===== config.mk =====
export PLATFORM = ihp-sg13g2
export DESIGN_NAME = dht_reader
export DESIGN_NICKNAME = d
export VERILOG_FILES = /design/src/rtl/dht_reader.sv
export SDC_FILE = /design/constraint.sdc
export NUM_CORES = 1
export LEC_CHECK = 0
export BUFFER_PORTS_ARGS = -buffer_cell sg13g2_buf_2
export CAP_MARGIN = 20
export CORE_UTILIZATION = 40
export DETAILED_ROUTE_END_ITERATION = 8
export PLACE_DENSITY = 0.68
export SKIP_CTS_REPAIR_TIMING = 1
export SLEW_MARGIN = 20
export SYNTH_ARGS = -nofsm -noshare
export SYNTH_HDL_FRONTEND = slang
export SYNTH_SLANG_ARGS = --single-unit

===== constraint.sdc =====
create_clock -name clk -period 4.2 [get_ports clk]
set_input_delay 0.42 -clock clk [delete_from_list [all_inputs] [get_ports clk]]
set_output_delay 0.42 -clock clk [all_outputs]
set_load 0.02 [all_outputs]

===== src/rtl/dht_reader.sv =====
// DHT11/DHT22 single-wire reader: host start pulse, response handshake, 40-bit decode.
// Optional checksum verification is enabled by defining DHT_CHECKSUM_EN.
module dht_reader #(
  parameter int CLK_HZ        = 50000000,
  parameter int START_LOW_US  = 18000,
  parameter int TIMEOUT_US    = 200,
  parameter int BIT_THRESH_US = 40
) (
  input  logic        clk,
  input  logic        rst,
  input  logic        start,
  input  logic        dht_in,
  output logic        dht_oe,
  output logic [39:0] data_out,
  output logic        valid,
  output logic        busy,
  output logic        err_timeout,
  output logic        err_checksum
);

  localparam int DIV    = (CLK_HZ / 1000000 < 1) ? 1 : CLK_HZ / 1000000;
  localparam int DIV_W  = (DIV > 1) ? $clog2(DIV) : 1;
  localparam int US_M0  = (START_LOW_US > TIMEOUT_US) ? START_LOW_US : TIMEOUT_US;
  localparam int US_MAX = (US_M0 > BIT_THRESH_US) ? US_M0 : BIT_THRESH_US;
  localparam int US_W   = $clog2(US_MAX + 1);

  typedef enum logic [2:0] {
    IDLE, START_LOW, RELEASE, RESP_LOW, RESP_HIGH, BIT_LOW, BIT_HIGH, CHECK
  } state_t;

  state_t            state;
  logic              sync_p0, sync_p1, line_p2;
  logic              rise, fall, edge_seen, tick, timed_out;
  logic [DIV_W-1:0]  div_cnt;
  logic [US_W-1:0]   us_cnt;
  logic [5:0]        bit_cnt;
  logic [39:0]       shift_reg;

`ifdef DHT_CHECKSUM_EN
  function automatic logic checksum_ok(input logic [39:0] f);
    logic [7:0] sum;
    sum = f[39:32] + f[31:24] + f[23:16] + f[15:8];
    return sum == f[7:0];
  endfunction
`else
  assign err_checksum = 1'b0;
`endif

  // Synchronizer stages p0/p1; p2 holds the previous synchronized level for edge detection
  always_ff @(posedge clk or posedge rst) begin
    if (rst) begin
      sync_p0 <= 1'b1;
      sync_p1 <= 1'b1;
      line_p2 <= 1'b1;
    end else begin
      sync_p0 <= dht_in;
      sync_p1 <= sync_p0;
      line_p2 <= sync_p1;
    end
  end

  // Edge-based waits ignore the stale low left over from the host start pulse
  assign rise      = sync_p1 & ~line_p2;
  assign fall      = ~sync_p1 & line_p2;
  assign tick      = (div_cnt == DIV_W'(DIV - 1));
  assign timed_out = tick && (us_cnt == US_W'(TIMEOUT_US - 1));

  always_comb begin
    edge_seen = 1'b0;
    case (state)
      RELEASE, RESP_HIGH, BIT_HIGH: edge_seen = fall;
      RESP_LOW, BIT_LOW:            edge_seen = rise;
      default:                      edge_seen = 1'b0;
    endcase
  end

  always_ff @(posedge clk or posedge rst) begin
    if (rst) begin
      state       <= IDLE;
      dht_oe      <= 1'b0;
      data_out    <= '0;
      valid       <= 1'b0;
      busy        <= 1'b0;
      err_timeout <= 1'b0;
`ifdef DHT_CHECKSUM_EN
      err_checksum <= 1'b0;
`endif
      div_cnt     <= '0;
      us_cnt      <= '0;
      bit_cnt     <= '0;
      shift_reg   <= '0;
    end else begin
      valid <= 1'b0;
      if (tick) begin
        div_cnt <= '0;
        us_cnt  <= us_cnt + 1'b1;
      end else begin
        div_cnt <= div_cnt + 1'b1;
      end

      case (state)
        IDLE: begin
          if (start) begin
            state       <= START_LOW;
            busy        <= 1'b1;
            dht_oe      <= 1'b1;
            err_timeout <= 1'b0;
`ifdef DHT_CHECKSUM_EN
            err_checksum <= 1'b0;
`endif
            div_cnt     <= '0;
            us_cnt      <= '0;
            bit_cnt     <= '0;
            shift_reg   <= '0;
          end
        end
        START_LOW: begin
          if (tick && us_cnt == US_W'(START_LOW_US - 1)) begin
            dht_oe  <= 1'b0;
            state   <= RELEASE;
            div_cnt <= '0;
            us_cnt  <= '0;
          end
        end
        RELEASE, RESP_LOW, RESP_HIGH, BIT_LOW, BIT_HIGH: begin
          if (edge_seen) begin
            div_cnt <= '0;
            us_cnt  <= '0;
            case (state)
              RELEASE:   state <= RESP_LOW;
              RESP_LOW:  state <= RESP_HIGH;
              RESP_HIGH: begin
                state   <= BIT_LOW;
                bit_cnt <= '0;
              end
              BIT_LOW:   state <= BIT_HIGH;
              default: begin
                // us_cnt holds (high cycles - 1) in ticks, so >= threshold means strictly longer
                shift_reg <= {shift_reg[38:0], (us_cnt >= US_W'(BIT_THRESH_US))};
                bit_cnt   <= bit_cnt + 1'b1;
                state     <= (bit_cnt == 6'd39) ? CHECK : BIT_LOW;
              end
            endcase
          end else if (timed_out) begin
            err_timeout <= 1'b1;
            busy        <= 1'b0;
            state       <= IDLE;
          end
        end
        CHECK: begin
          busy  <= 1'b0;
          state <= IDLE;
`ifdef DHT_CHECKSUM_EN
          if (checksum_ok(shift_reg)) begin
            data_out <= shift_reg;
            valid    <= 1'b1;
          end else begin
            err_checksum <= 1'b1;
          end
`else
          data_out <= shift_reg;
          valid    <= 1'b1;
`endif
        end
        default: state <= IDLE;
      endcase
    end
  end

endmodule


==> results of run 1 <==
kinds of logic (layout without fill, tap and decap cells):
group	count (synthesis)	after routing	synth area share, %
other cells	1	1	0.0784
flops	117	117	61.9
simple gates	184	184	17.0
mux	2	2	0.392
xor+xnor	23	23	3.61
compound gates	111	111	11.0
buf+inv	87	208	6.06
through the flow:
stage	hold slack, ps	total power [mW]	util [%]
after detailed placement	188	2.36	43.7
after CTS	159	3.94	50.7
final	173	3.92	50.7
after global placement	186	2.34	43.7
after global routing	185	4.06	50.7
after floorplan	184	2.18	-
Yosys cell counts:
library cell	n	area share (%)
mux2_1	2	0.39
xnor2_1	9	1.4
and4_1	4	0.63
nor2b_1	3	0.29
buf_2	1	0.098
a22oi_1	5	0.59
nor3_1	6	0.59
and3_2	2	0.27
buf_8	1	0.25
a21oi_1	6	0.59
or2_1	2	0.20
o21ai_1	99	9.7
nand4_1	6	0.71
and3_1	1	0.14
nand2_1	61	4.8
nor4_2	1	0.24
and2_1	7	0.69
inv_1	49	2.9
nor4_1	3	0.35
nand3_1	51	5.0
tielo	1	0.078
buf_1	36	2.8
nor2_1	30	2.4
nand3b_1	1	0.14
dfrbpq_1	117	62
nand2b_1	6	0.59
a21o_1	1	0.14
xor2_1	14	2.2
where the power goes:
part           internal (mW)  switching [mW]  total [mW]
Combinational          0.176           0.347       0.523
Clock                   1.13           0.436        1.57
Sequential              1.75          0.0723        1.82
metal layers:
metal   routed length, microns  GRT usage [%]
Metal3                    6590           9.12
Metal2                    8540           16.0
Metal4                     149         0.0257
Metal5                       0              0
final timing paths:
path                                 end  slack [ps]  cells past startpoint
max reg2reg                shift_reg[11]        2260                      9
min reg2reg                      sync_p1         190                      0
max in group asynchronous   data_out[25]        2660                      7
max                        shift_reg[11]        2260                      9
min in group asynchronous          valid         410                      2
min                              sync_p0         170                      2
area by class of cell:
| type | count | area share (%) |
|---|---|---|
| tie | 1 | 0.0640 |
| sequential | 117 | 50.6 |
| clock buffer | 49 | 13.3 |
| clock inverter | 11 | 0.528 |
| multi-input combinational | 320 | 26.1 |
| inverter | 49 | 2.35 |
| timing repair buffer | 99 | 7.09 |
==> reports/summary.txt, run 1 <==
Status -> complete, but fails checks
Violated checks -> fanout limit
DR DRC count -> 0
Initial Util -> 41.4%
Ys Warns -> 1
Hold Crit Class -> in -> reg
Placed Instance Area -> 0.00977 sq mm
Critical Path RT -> 4430 ps
# IOs -> 49
Placed insts -> 586
Worst-skew pair later-pin latency -> 370 ps
Nets@finish -> 641
Least-Margin Pin Slew -> 353 ps
Number of diodes -> 0
Maximum clock rate -> 0.515 GHz
CP Cell Sequence -> nor2b_1 -> a22oi_1 -> nor2_1 -> buf_1 -> buf_1 -> buf_1 -> buf_1 -> nand3_1 -> o21ai_1
Commonest non-fill, non-tap cell in the layout -> dfrbpq_1
Cts bufs inserted -> 49
Slowest cell on the critical path -> nor2b_1
Wire per inst -> 23.6 microns
Minimum clock period -> 1940 ps
Max-Cap Viols -> 0
Largest net degree at the start of global routing -> 17
Top cell family by delay on the critical path -> buffers and inverters
Most Frequent Cell on Critical Path -> buf_1
Drt via density -> 6.00
Multi-input logic area -> 0.00296 sq mm
ANT nets after route -> 0
CP max FO -> 8
Sequential area share after synthesis -> 61.9%
Place WS -> 2260 ps
Tapcells -> 0
Critical R2R Launch -> sync_p1
Root buffer cell -> buf_8
Synth Net Count -> 529
Final Instance Area -> 0.0113 sq mm
CP Launch Point -> sync_p1
Largest stage delay on the critical path -> 290 ps
Die H -> 187 microns
Period utilisation layout -> 46.2%
Worst setup path category -> reg -> reg
Highest-count cells in the layout ignoring fill and taps -> dfrbpq_1, o21ai_1, nand2_1
Final setup viols -> 0
Share of cells above drive strength 1 -> 15.3%
Total global routing track utilization -> 6.10%
P_leak -> 774 nW
Total gr overflow -> 0
CTS H-tree lvls -> 5
Core Region -> 0.0224 sq mm
Synth unique cells -> 28
Iteration-0 DRC Markers -> 177
Register area -> 0.00573 sq mm
Initial antenna violation count -> 0
Vias in the first global route -> 4,026
Clock Sinks -> 117
First-pass GRT wire length -> 25,000 microns
Syn Inst Count -> 525
First drt pass iteration count -> 4
HPWL after DPL -> 10,900 microns
Slew margin rel. -> 85.9%
IO buf count -> 47
Post-route insts no fill -> 646
Fillers -> 1,217
Setup TNS -> 0 ps
Buffers and inverters on the worst path -> 4
CTS clk-pin slew, worst paths -> 20 ps
Vias -> 3,875
Area growth from synthesis to final layout -> 22.4%
# rows -> 39
Max-fanout violation count -> 1
Syn Area/Cell -> 17.6 sq um
Clock Skew -> 17.8 ps
Crit path DAT -> 2170 ps
Crit path launch type -> flop
Die Area -> 0.0350 sq mm
RSZ-0062 raised after global routing -> false
Seq cells post-synth -> 117
Worst hold start -> dht_in
VDD IR-drop max -> 4910 uV
CTS tree -> built
Critical Path End Type -> flop
Max Root-Sink Buffers -> 3
Pwr/cell area -> 345 mW/mm^2
Total Wirelength -> 15,300 microns
Die X -> 187 microns
Setup ws final -> 2260 ps
Endpoints failing hold -> 0
Synth Cell Area -> 0.00926 sq mm
Pins Over Slew Limit -> 0
Final Wtd Congestion -> 0.462
Power figures use the tool's default switching activity.
==> run 2: changes to the inputs <==
--- a/config.mk
+++ b/config.mk
@@ -9,7 +9,7 @@
 export CAP_MARGIN = 20
 export CORE_UTILIZATION = 40
 export DETAILED_ROUTE_END_ITERATION = 8
-export PLACE_DENSITY = 0.68
+export PLACE_DENSITY = 0.71
 export SKIP_CTS_REPAIR_TIMING = 1
 export SLEW_MARGIN = 20
 export SYNTH_ARGS = -nofsm -noshare
==> constraint.sdc (replaced) <==
create_clock -name clk -period 1.7 [get_ports clk]
set_input_delay 0.17 -clock clk [delete_from_list [all_inputs] [get_ports clk]]
set_output_delay 0.17 -clock clk [all_outputs]
set_load 0.02 [all_outputs]
==> run 2 against run 1 <==
The run still ends with fanout limit unresolved. Clock skew fell by 6.7 ps. Hold slack got worse by 76 ps. Fmax rose by 30%. Global-route usage rose by 0.15 points. First-iteration DRC count rose by 63%. Largest cell class unchanged. Highest routed layer is now Metal5.
==> reports/summary.txt, run 2 (synthesis results as in run 1) <==
Largest net degree at the start of global routing -> 17 (unchanged)
Area growth from synthesis to final layout -> 23.7% (was 22.4%)
Share of cells above drive strength 1 -> 16.4% (was 15.3%)
Wire per inst -> 24.0 microns (was 23.6 microns)
Violated checks -> fanout limit (unchanged)
Crit path DAT -> 1730 ps (was 2170 ps)
Max Root-Sink Buffers -> 3 (unchanged)
Vias in the first global route -> 4,119 (was 4,026)
Die Area -> 0.0350 sq mm (unchanged)
Routed wl Metal3 -> 6770 microns (was 6590 microns)
Reg2Reg Setup Slack -> 210 ps (was 2260 ps)
Critical R2R Launch -> us_cnt[8] (was sync_p1)
RSZ-0062 raised after global routing -> false (unchanged)
First-pass GRT wire length -> 25,600 microns (was 25,000 microns)
Clock power share -> 39.9% (was 40.1%)
IO buf count -> 47 (unchanged)
Initial antenna violation count -> 0 (unchanged)
Critical Path End Type -> flop (unchanged)
CP Launch Point -> us_cnt[8] (was sync_p1)
CTS tree -> built (unchanged)
Maximum clock rate -> 0.669 GHz (was 0.515 GHz)
Highest-count cells in the layout ignoring fill and taps -> dfrbpq_1, o21ai_1, nand2_1 (unchanged)
Switch share -> 21.9% (about the same)
Number of diodes -> 0 (unchanged)
Die H -> 187 microns (unchanged)
Most Frequent Cell on Critical Path -> nand3_1 (was buf_1)
Commonest non-fill, non-tap cell in the layout -> dfrbpq_1 (unchanged)
P_leak -> 767 nW (was 774 nW)
Vias -> 3,994 (was 3,875)
Clock Sinks -> 117 (unchanged)
Die X -> 187 microns (unchanged)
Worst R2R End -> state[1] (was shift_reg[11])
Top cell family by delay on the critical path -> simple AND/OR/NAND/NOR gates (was buffers and inverters)
Crit path launch type -> flop (unchanged)
DR top layer -> Metal5 (was Metal4)
Clock Skew -> 11.1 ps (was 17.8 ps)
CP Cell Sequence -> nor4_1 -> and4_1 -> nand3_1 -> a22oi_1 -> mux2_1 -> nand3_1 (was nor2b_1 -> a22oi_1 -> nor2_1 -> buf_1 -> buf_1 -> buf_1 -> buf_1 -> nand3_1 -> o21ai_1)
Total Wirelength -> 15,800 microns (was 15,300 microns)
Critical Path RT -> 1930 ps (was 4430 ps)
CP max FO -> 5 (was 8)
Least-Margin Pin Slew -> 355 ps (was 353 ps)
Hold Crit Class -> in -> async (was in -> reg)
Buffers and inverters on the worst path -> 0 (was 4)
Int Pwr -> 7.58 mW (was 3.06 mW)
Pins Over Slew Limit -> 0 (unchanged)
Nets@finish -> 653 (was 641)
Slowest cell on the critical path -> nor4_1 (was nor2b_1)
Metal4 wire len -> 411 microns (was 149 microns)
Cts bufs inserted -> 49 (unchanged)
Slew margin rel. -> 85.9% (about the same)
# rows -> 39 (unchanged)
Flop pwr share -> 46.3% (was 46.5%)
Critical Path End -> state[1] (was shift_reg[11])
Iteration-0 DRC Markers -> 288 (was 177)
Pwr/cell area -> 848 mW/mm^2 (was 345 mW/mm^2)
Max-Cap Viols -> 0 (unchanged)
CTS H-tree lvls -> 5 (unchanged)
Gate power share -> 13.8% (was 13.4%)
Core Region -> 0.0224 sq mm (unchanged)
Final setup viols -> 0 (unchanged)
HPWL after DPL -> 11,000 microns (was 10,900 microns)
ANT nets after route -> 0 (unchanged)
Root buffer cell -> buf_8 (unchanged)
Setup TNS -> 0 ps (unchanged)
Total gr overflow -> 0 (unchanged)
Drt via density -> 6.07 (was 6.00)
Period utilisation layout -> 87.9% (was 46.2%)
Final Wtd Congestion -> 0.461 (was 0.462)
Largest stage delay on the critical path -> 290 ps (about the same)
Minimum clock period -> 1490 ps (was 1940 ps)
First drt pass iteration count -> 4 (unchanged)
Final hold slack -> 97.2 ps (was 173 ps)
Tapcells -> 0 (unchanged)
Critical path depth -> 6 (was 9)
Switch Pwr -> 2.12 mW (was 0.856 mW)
Max-fanout violation count -> 1 (unchanged)
Endpoints failing hold -> 0 (unchanged)
# IOs -> 49 (unchanged)
Initial Util -> 41.4% (unchanged)
R2R cell count -> 6 (was 9)
DR DRC count -> 0 (unchanged)
CTS clk-pin slew, worst paths -> 20 ps (about the same)
VDD IR-drop max -> 7600 uV (was 4910 uV)
Worst setup path category -> reg -> reg (unchanged)
Worst-skew pair later-pin latency -> 360 ps (was 370 ps)
Total global routing track utilization -> 6.25% (was 6.10%)
Metal2 Routed Length -> 8620 microns (was 8540 microns)
Status -> complete, but fails checks (unchanged)
## run 2: power by group through the flow
stage                     combinational (mW)  clock (mW)  sequential [mW]
after floorplan                        0.705           0             4.66
after global placement                  1.30           0             4.50
after detailed placement                1.33           0             4.53
after CTS                               1.35        3.91             4.50
after global routing                    1.48        4.06             4.53
final                                   1.34        3.87             4.50
## run 2: worst min-delay path by stage
stage          slack, ps    start  endpoint
2_1_floorplan        180  sync_p0   sync_p1
3_3_place_gp         180  sync_p0   sync_p1
3_5_place_dp         180  sync_p0   sync_p1
4_1_cts              -90   dht_in   sync_p0
5_1_grt              110      rst   sync_p0
6_report             100      rst   sync_p0
## run 2: through the flow
stage | area, sq um | power, mW | worst slack (ps) | instances | utilization (%)
finish | 11500 | 9.71 | 206 | 658 | 51.2
global route | 11500 | 10.1 | 55.2 | 658 | 51.2
CTS | 11400 | 9.76 | 167 | 657 | 51.1
detailed placement | 9870 | 5.86 | 218 | 597 | 44.1
global placement | 9870 | 5.81 | 293 | 597 | 44.1
floorplan | 9260 | 5.36 | 296 | 525 | -
## run 2: layout make-up
class	instances	area, sq um
Multi-Input combinational cell	320	2960
Inverter	49	269
Clock buffer	49	1500
Timing Repair Buffer	111	920
Sequential cell	117	5730
Tie cell	1	7.26
Clock inverter	11	59.9
Fill cell	1213	10900
## run 2: routing by layer
metal   up-vias  global-route usage, %
Metal1     2094                      -
Metal2     1822                   16.1
Metal3       74                   9.45
Metal4        4                  0.141
Metal5        -                      0
